`config.mk`:
```
export PLATFORM = ihp-sg13g2
export DESIGN_NAME = psum_ofifo
export DESIGN_NICKNAME = d
export VERILOG_FILES = /design/src/rtl/psum_ofifo.sv
export SDC_FILE = /design/constraint.sdc
export NUM_CORES = 2
export LEC_CHECK = 0
export BUFFER_PORTS_ARGS = -buffer_cell sg13g2_buf_2
export CELL_PAD_IN_SITES_DETAIL_PLACEMENT = 0
export CELL_PAD_IN_SITES_GLOBAL_PLACEMENT = 1
export CORE_MARGIN = 24
export CORE_UTILIZATION = 49
export CTS_CLUSTER_SIZE = 6
export DETAILED_ROUTE_END_ITERATION = 12
export PLACE_DENSITY = 0.86
export SETUP_SLACK_MARGIN = 0.1
export SLEW_MARGIN = 10
export SYNTH_ARGS = -nofsm -noshare
export SYNTH_HDL_FRONTEND = slang
export SYNTH_SLANG_ARGS = --single-unit
```
`constraint.sdc`:
```
create_clock -name clk -period 1.65 [get_ports clk]
set_input_delay 0.165 -clock clk [delete_from_list [all_inputs] [get_ports clk]]
set_output_delay 0.165 -clock clk [all_outputs]
set_load 0.02 [all_outputs]
```
`src/rtl/psum_ofifo.sv`:
```
// Output-side psum collector: one ring-buffer lane per MAC column, written independently,
// read out as a whole row once every lane holds data.
module psum_ofifo #(
   parameter int col     = 8,
   parameter int bw_psum = 22,
   parameter int depth   = 16,
   parameter int aw      = 4
) (
   input  logic                     clk,
   input  logic                     reset,
   input  logic [col-1:0]           wr,
   input  logic [col*bw_psum-1:0]   in,
   input  logic                     rd,
   output logic [col*bw_psum-1:0]   out,
   output logic                     o_valid,
   output logic                     o_full,
   output logic                     o_ready,
   output logic                     o_ovf,
   output logic                     o_unf
);

   localparam logic [aw:0] ptr_one = {{aw{1'b0}}, 1'b1};

   // Rows always pop as a unit, so every lane's read pointer is identical: keep just one.
   logic [aw:0]    rptr;
   logic [col-1:0] lane_empty;
   logic [col-1:0] lane_full;
   logic [col-1:0] lane_acc;
   logic [col-1:0] lane_drop;
   logic           pop;
   logic           ovf_r;
   logic           unf_r;

   assign o_valid = ~|lane_empty;
   assign o_full  = |lane_full;
   assign o_ready = ~o_full;
   assign pop     = rd & o_valid;
   assign o_ovf   = ovf_r;
   assign o_unf   = unf_r;

   for (genvar i = 0; i < col; i++) begin : g_lane
      logic signed [bw_psum-1:0] mem [depth];
      logic [aw:0]               wptr;

      assign lane_empty[i] = (wptr == rptr);
      assign lane_full[i]  = (wptr[aw-1:0] == rptr[aw-1:0]) && (wptr[aw] != rptr[aw]);
      // A pop in the same cycle frees the head slot, which is exactly where a full lane writes.
      assign lane_acc[i]   = wr[i] & (~lane_full[i] | pop);
      assign lane_drop[i]  = wr[i] & lane_full[i] & ~pop;

      always_ff @(posedge clk) begin
         if (reset)
            wptr <= '0;
         else if (lane_acc[i])
            wptr <= wptr + ptr_one;
      end

      always_ff @(posedge clk) begin
         if (lane_acc[i])
            mem[wptr[aw-1:0]] <= in[i*bw_psum +: bw_psum];
      end

      assign out[i*bw_psum +: bw_psum] = mem[rptr[aw-1:0]];
   end

   always_ff @(posedge clk) begin
      if (reset)
         rptr <= '0;
      else if (pop)
         rptr <= rptr + ptr_one;
   end

   always_ff @(posedge clk) begin
      if (reset) begin
         ovf_r <= 1'b0;
         unf_r <= 1'b0;
      end else begin
         if (|lane_drop)
            ovf_r <= 1'b1;
         if (rd & ~o_valid)
            unf_r <= 1'b1;
      end
   end

endmodule

```
==> flow_metrics.py <==
metrics = {
    "status": {
        "status": "complete, but fails checks",
        "violations_in_the_final_reports": "fanout limit, setup timing",
    },
    "sta": {
        "timing_max_transition_violations_final": 0,
        "final.setup.worst_slack_ns": -0.666,
        "skew_ns": 0.0278,
        "rsz0062_at_grt": "true",
        "tightest_slew_ns": 0.465,
        "final_cycle_share": 1.40,
        "report.final.setup_viol": 3045,
        "timing.setup.tns_ns": -1470.58,
        "drv_fanout": 4,
        "finalHoldViolCount": 0,
        "worst_slew_margin_rel": 0.815,
        "finalCriticalPeriod_ns": 2.32,
        "clock.fmax_ghz": 0.432,
    },
    "run": {
        "maxCapViolCount": 0,
    },
    "die": {
        "row_cnt": 187,
        "dieArea_um2": 576000,
        "ios": 368,
        "initial_utilization": 0.493,
        "fp.dieW_um": 759,
        "core_region_area_um2": 502000,
        "die-height_um": 759,
        "floorplan.tapcells": 0,
    },
    "final_layout": {
        "sequential_cell_area_um2": 140000,
        "layout-area-overhead-vs-synth_pct": 34.5,
        "fillerInstances": 19501,
        "core_occupancy_in_the_finished_layout": 0.663,
        "post-route-cell-area_um2": 333000,
        "design.final.nets": 13366,
        "drive_gt1_frac": 0.183,
        "stdcell_count": 13218,
        "area_of_combinational_cells_with_multiple_inputs_um2": 90400,
    },
    "grt": {
        "gr-total-overflow": 0,
        "grt_pass1_vias": 88485,
        "antenna_found_initial": 18,
        "largest_net_degree_at_the_start_of_global_routing": 17,
        "grtUsageTotal": 0.109,
        "wire_length_of_the_first_global_routing_pass_mm": 731,
    },
    "synthesis": {
        "dominant_register_cell_in_the_synthesized_netlist": "dfrbpq_1",
        "mapped_avg_cell_area_um2": 30.2,
        "yosysWarningCount": 1,
        "yosys_register_bits": 2867,
        "post_synthesis_cell_count": 8193,
        "synth-seq-area-share": 0.567,
        "synthDistinctLibCells": 39,
        "post_synth_instance_area_um2": 248000,
    },
    "placed_design": {
        "dp_hpwl_mm": 359,
        "placedCellCount": 11938,
        "preCtsSetupSlack_ns": -0.817,
        "globalplace.congestion": 0.517,
        "placement.cell_area_um2": 281000,
        "port_buffers": 367,
    },
    "clocking": {
        "cts_num_sinks": 2867,
        "clk_root_buffer_cell": "buf_16",
        "tritoncts_clock_tree": "done",
        "cts_h_tree_lvls": 7,
        "clkSlewWorstSetupHoldPaths_ns": 0.02,
        "cts_inserted_buffers": 675,
        "clock_latency_ns": 0.55,
        "clock_tree.buffer_depth": 5,
    },
    "route": {
        "first_iter_violations": 3853,
        "detailed_route_wl_mm": 513,
        "first_pass_iters": 7,
        "route.vias.total": 80570,
        "avgViaCountPerCell": 6.10,
        "drc": 0,
        "final_antenna_net_count": 0,
        "routed_wire_length_per_instance_um": 38.8,
    },
    "pwr": {
        "power.density_cell_area_nw_per_um2": 611,
        "max-vdd-ir-drop_uv": 11400,
        "power_leakage_nw": 14300,
    },
    "setup_path": {
        "worst-setup-path-type": "reg2reg",
        "setup.worst_path.start_class": "flop",
        "wp_data_arrival_ns": 2.73,
        "endpoint_kind": "flop",
        "timing.critical_path.required_ns": 2.06,
        "critPathMaxFanout": 7,
    },
    "worst_hold_path": {
        "hold_path_class": "in2reg",
    },
}
-- power breakdown --
group	switching [W]	total [W]	internal (W)
Sequential	0.00201	0.103	0.101
Combinational	0.00507	0.0124	0.00732
Clock	0.0256	0.0880	0.0624
Total	0.0327	0.204	0.171
-- cell type report --
class / count / share of cell area
Clock inverter: 1 / 0.0000163
Multi-Input combinational cell: 4234 / 0.271
Antenna cell: 3 / 0.0000490
Clock buffer: 712 / 0.0966
Tie cell: 2867 / 0.0624
Sequential cell: 2867 / 0.421
Timing Repair Buffer: 2511 / 0.148
Inverter: 23 / 0.000485
-- layout by cell type (no fill, tap or decap), types with 26 or more instances in the layout --
| master | synthesis | final |
|---|---|---|
| buf_16 | 118 | 1165 |
| a21oi_2 | 8 | 26 |
| buf_4 | 90 | 87 |
| dfrbpq_1 | 2867 | 2851 |
| o21ai_1 | 52 | 52 |
| a21oi_1 | 56 | 38 |
| nand2b_1 | 36 | 34 |
| xor2_1 | 37 | 37 |
| mux2_1 | 2843 | 2843 |
| nand2_1 | 43 | 40 |
| nor4_2 | 31 | 31 |
| or4_1 | 42 | 39 |
| buf_2 | 37 | 400 |
| buf_1 | 575 | 722 |
| buf_8 | 248 | 625 |
| dlygate4sd3_1 | 0 | 224 |
| mux4_1 | 855 | 855 |
| nor2_1 | 41 | 34 |
| tiehi | 1 | 2867 |
-- cells by family after synthesis --
group,count (synthesis),synth area share
multiplexers,3704,0.340
AND/OR/NAND/NOR,354,0.0160
buffers and inverters,1091,0.0693
flip-flops,2867,0.567
other,1,0.0000293
AO/OA/AOI/OAI,128,0.00499
XOR/XNOR,48,0.00281
-- flip-flops by register name, indices dropped and copies added (netlist names), named ones only --
signal / flops
rptr: 5
o_ovf: 1
o_unf: 1
g_lane.mem: 2816
g_lane.wptr: 40
-- synthesized netlist by cell type, drive strengths merged (3+ instances only) --
cell	number	area, µm²
o21ai	52	472
mux4	855	32600
dfrbpq	2867	140000
and2	8	72.6
nand2b	36	327
nor3	28	341
nor2	49	385
and3	3	38.1
inv	23	156
mux2	2849	51700
or4	42	610
nand3b	9	114
nor4	31	675
buf	1068	17000
nor2b	34	308
a21o	5	63.5
xnor2	11	160
nand4	18	196
a22oi	7	75.9
a21oi	64	624
xor2	37	537
or3	19	243
nand3	18	163
and4	4	58.1
nand2	45	334
or2	10	90.7
-- what timing repair did --
action	4_1_cts	5_1_grt
resized for setup	538	609
pin swaps	20	64
setup buffers	104	236
hold endpoints to repair	2412	33
hold buffers	208	16
setup endpoints to repair	3045	3045
-- path summary, 6_finish.rpt --
path,startpoint,end,slack (ns),cells past startpoint
setup reg to reg,rptr[2],g_lane[7].mem[1][8],-0.67,17
hold reg to reg,o_unf,o_unf,0.29,2
hold / removal,in[164],g_lane[7].mem[5][10],0.21,3
setup / recovery,rptr[2],g_lane[7].mem[1][8],-0.67,17
-- stage by stage --
step / total power [W] / hold WS (ns)
2_1_floorplan: 0.111 / 0.298
3_3_place_gp: 0.114 / 0.275
3_5_place_dp: 0.114 / 0.289
4_1_cts: 0.203 / 0.000793
5_1_grt: 0.208 / 0.000148
6_report: 0.204 / 0.212
-- worst max-delay path, stage by stage, from the launching register on --
cell	delay, ns
dfrbpq_2	0.18
buf_8	0.08
xor2_1	0.14
nor4_2	0.08
a22oi_1	0.14
buf_8	0.11
nand4_1	0.14
buf_1	0.10
buf_2	0.08
buf_8	0.09
inv_16	0.04
buf_16	0.08
a21oi_2	0.12
buf_2	0.13
nor4_2	0.23
buf_2	0.19
buf_8	0.11
mux2_1	0.17
-- per-layer routing --
layer	track usage	wire length, µm	vias to the layer above
Metal3	0.174	217000	1031
Metal1	-	-	40797
Metal2	0.269	288000	38716
Metal4	0.000739	7180	26
Metal5	0	208	-
No activity file was read; power rests on OpenSTA's default activity.
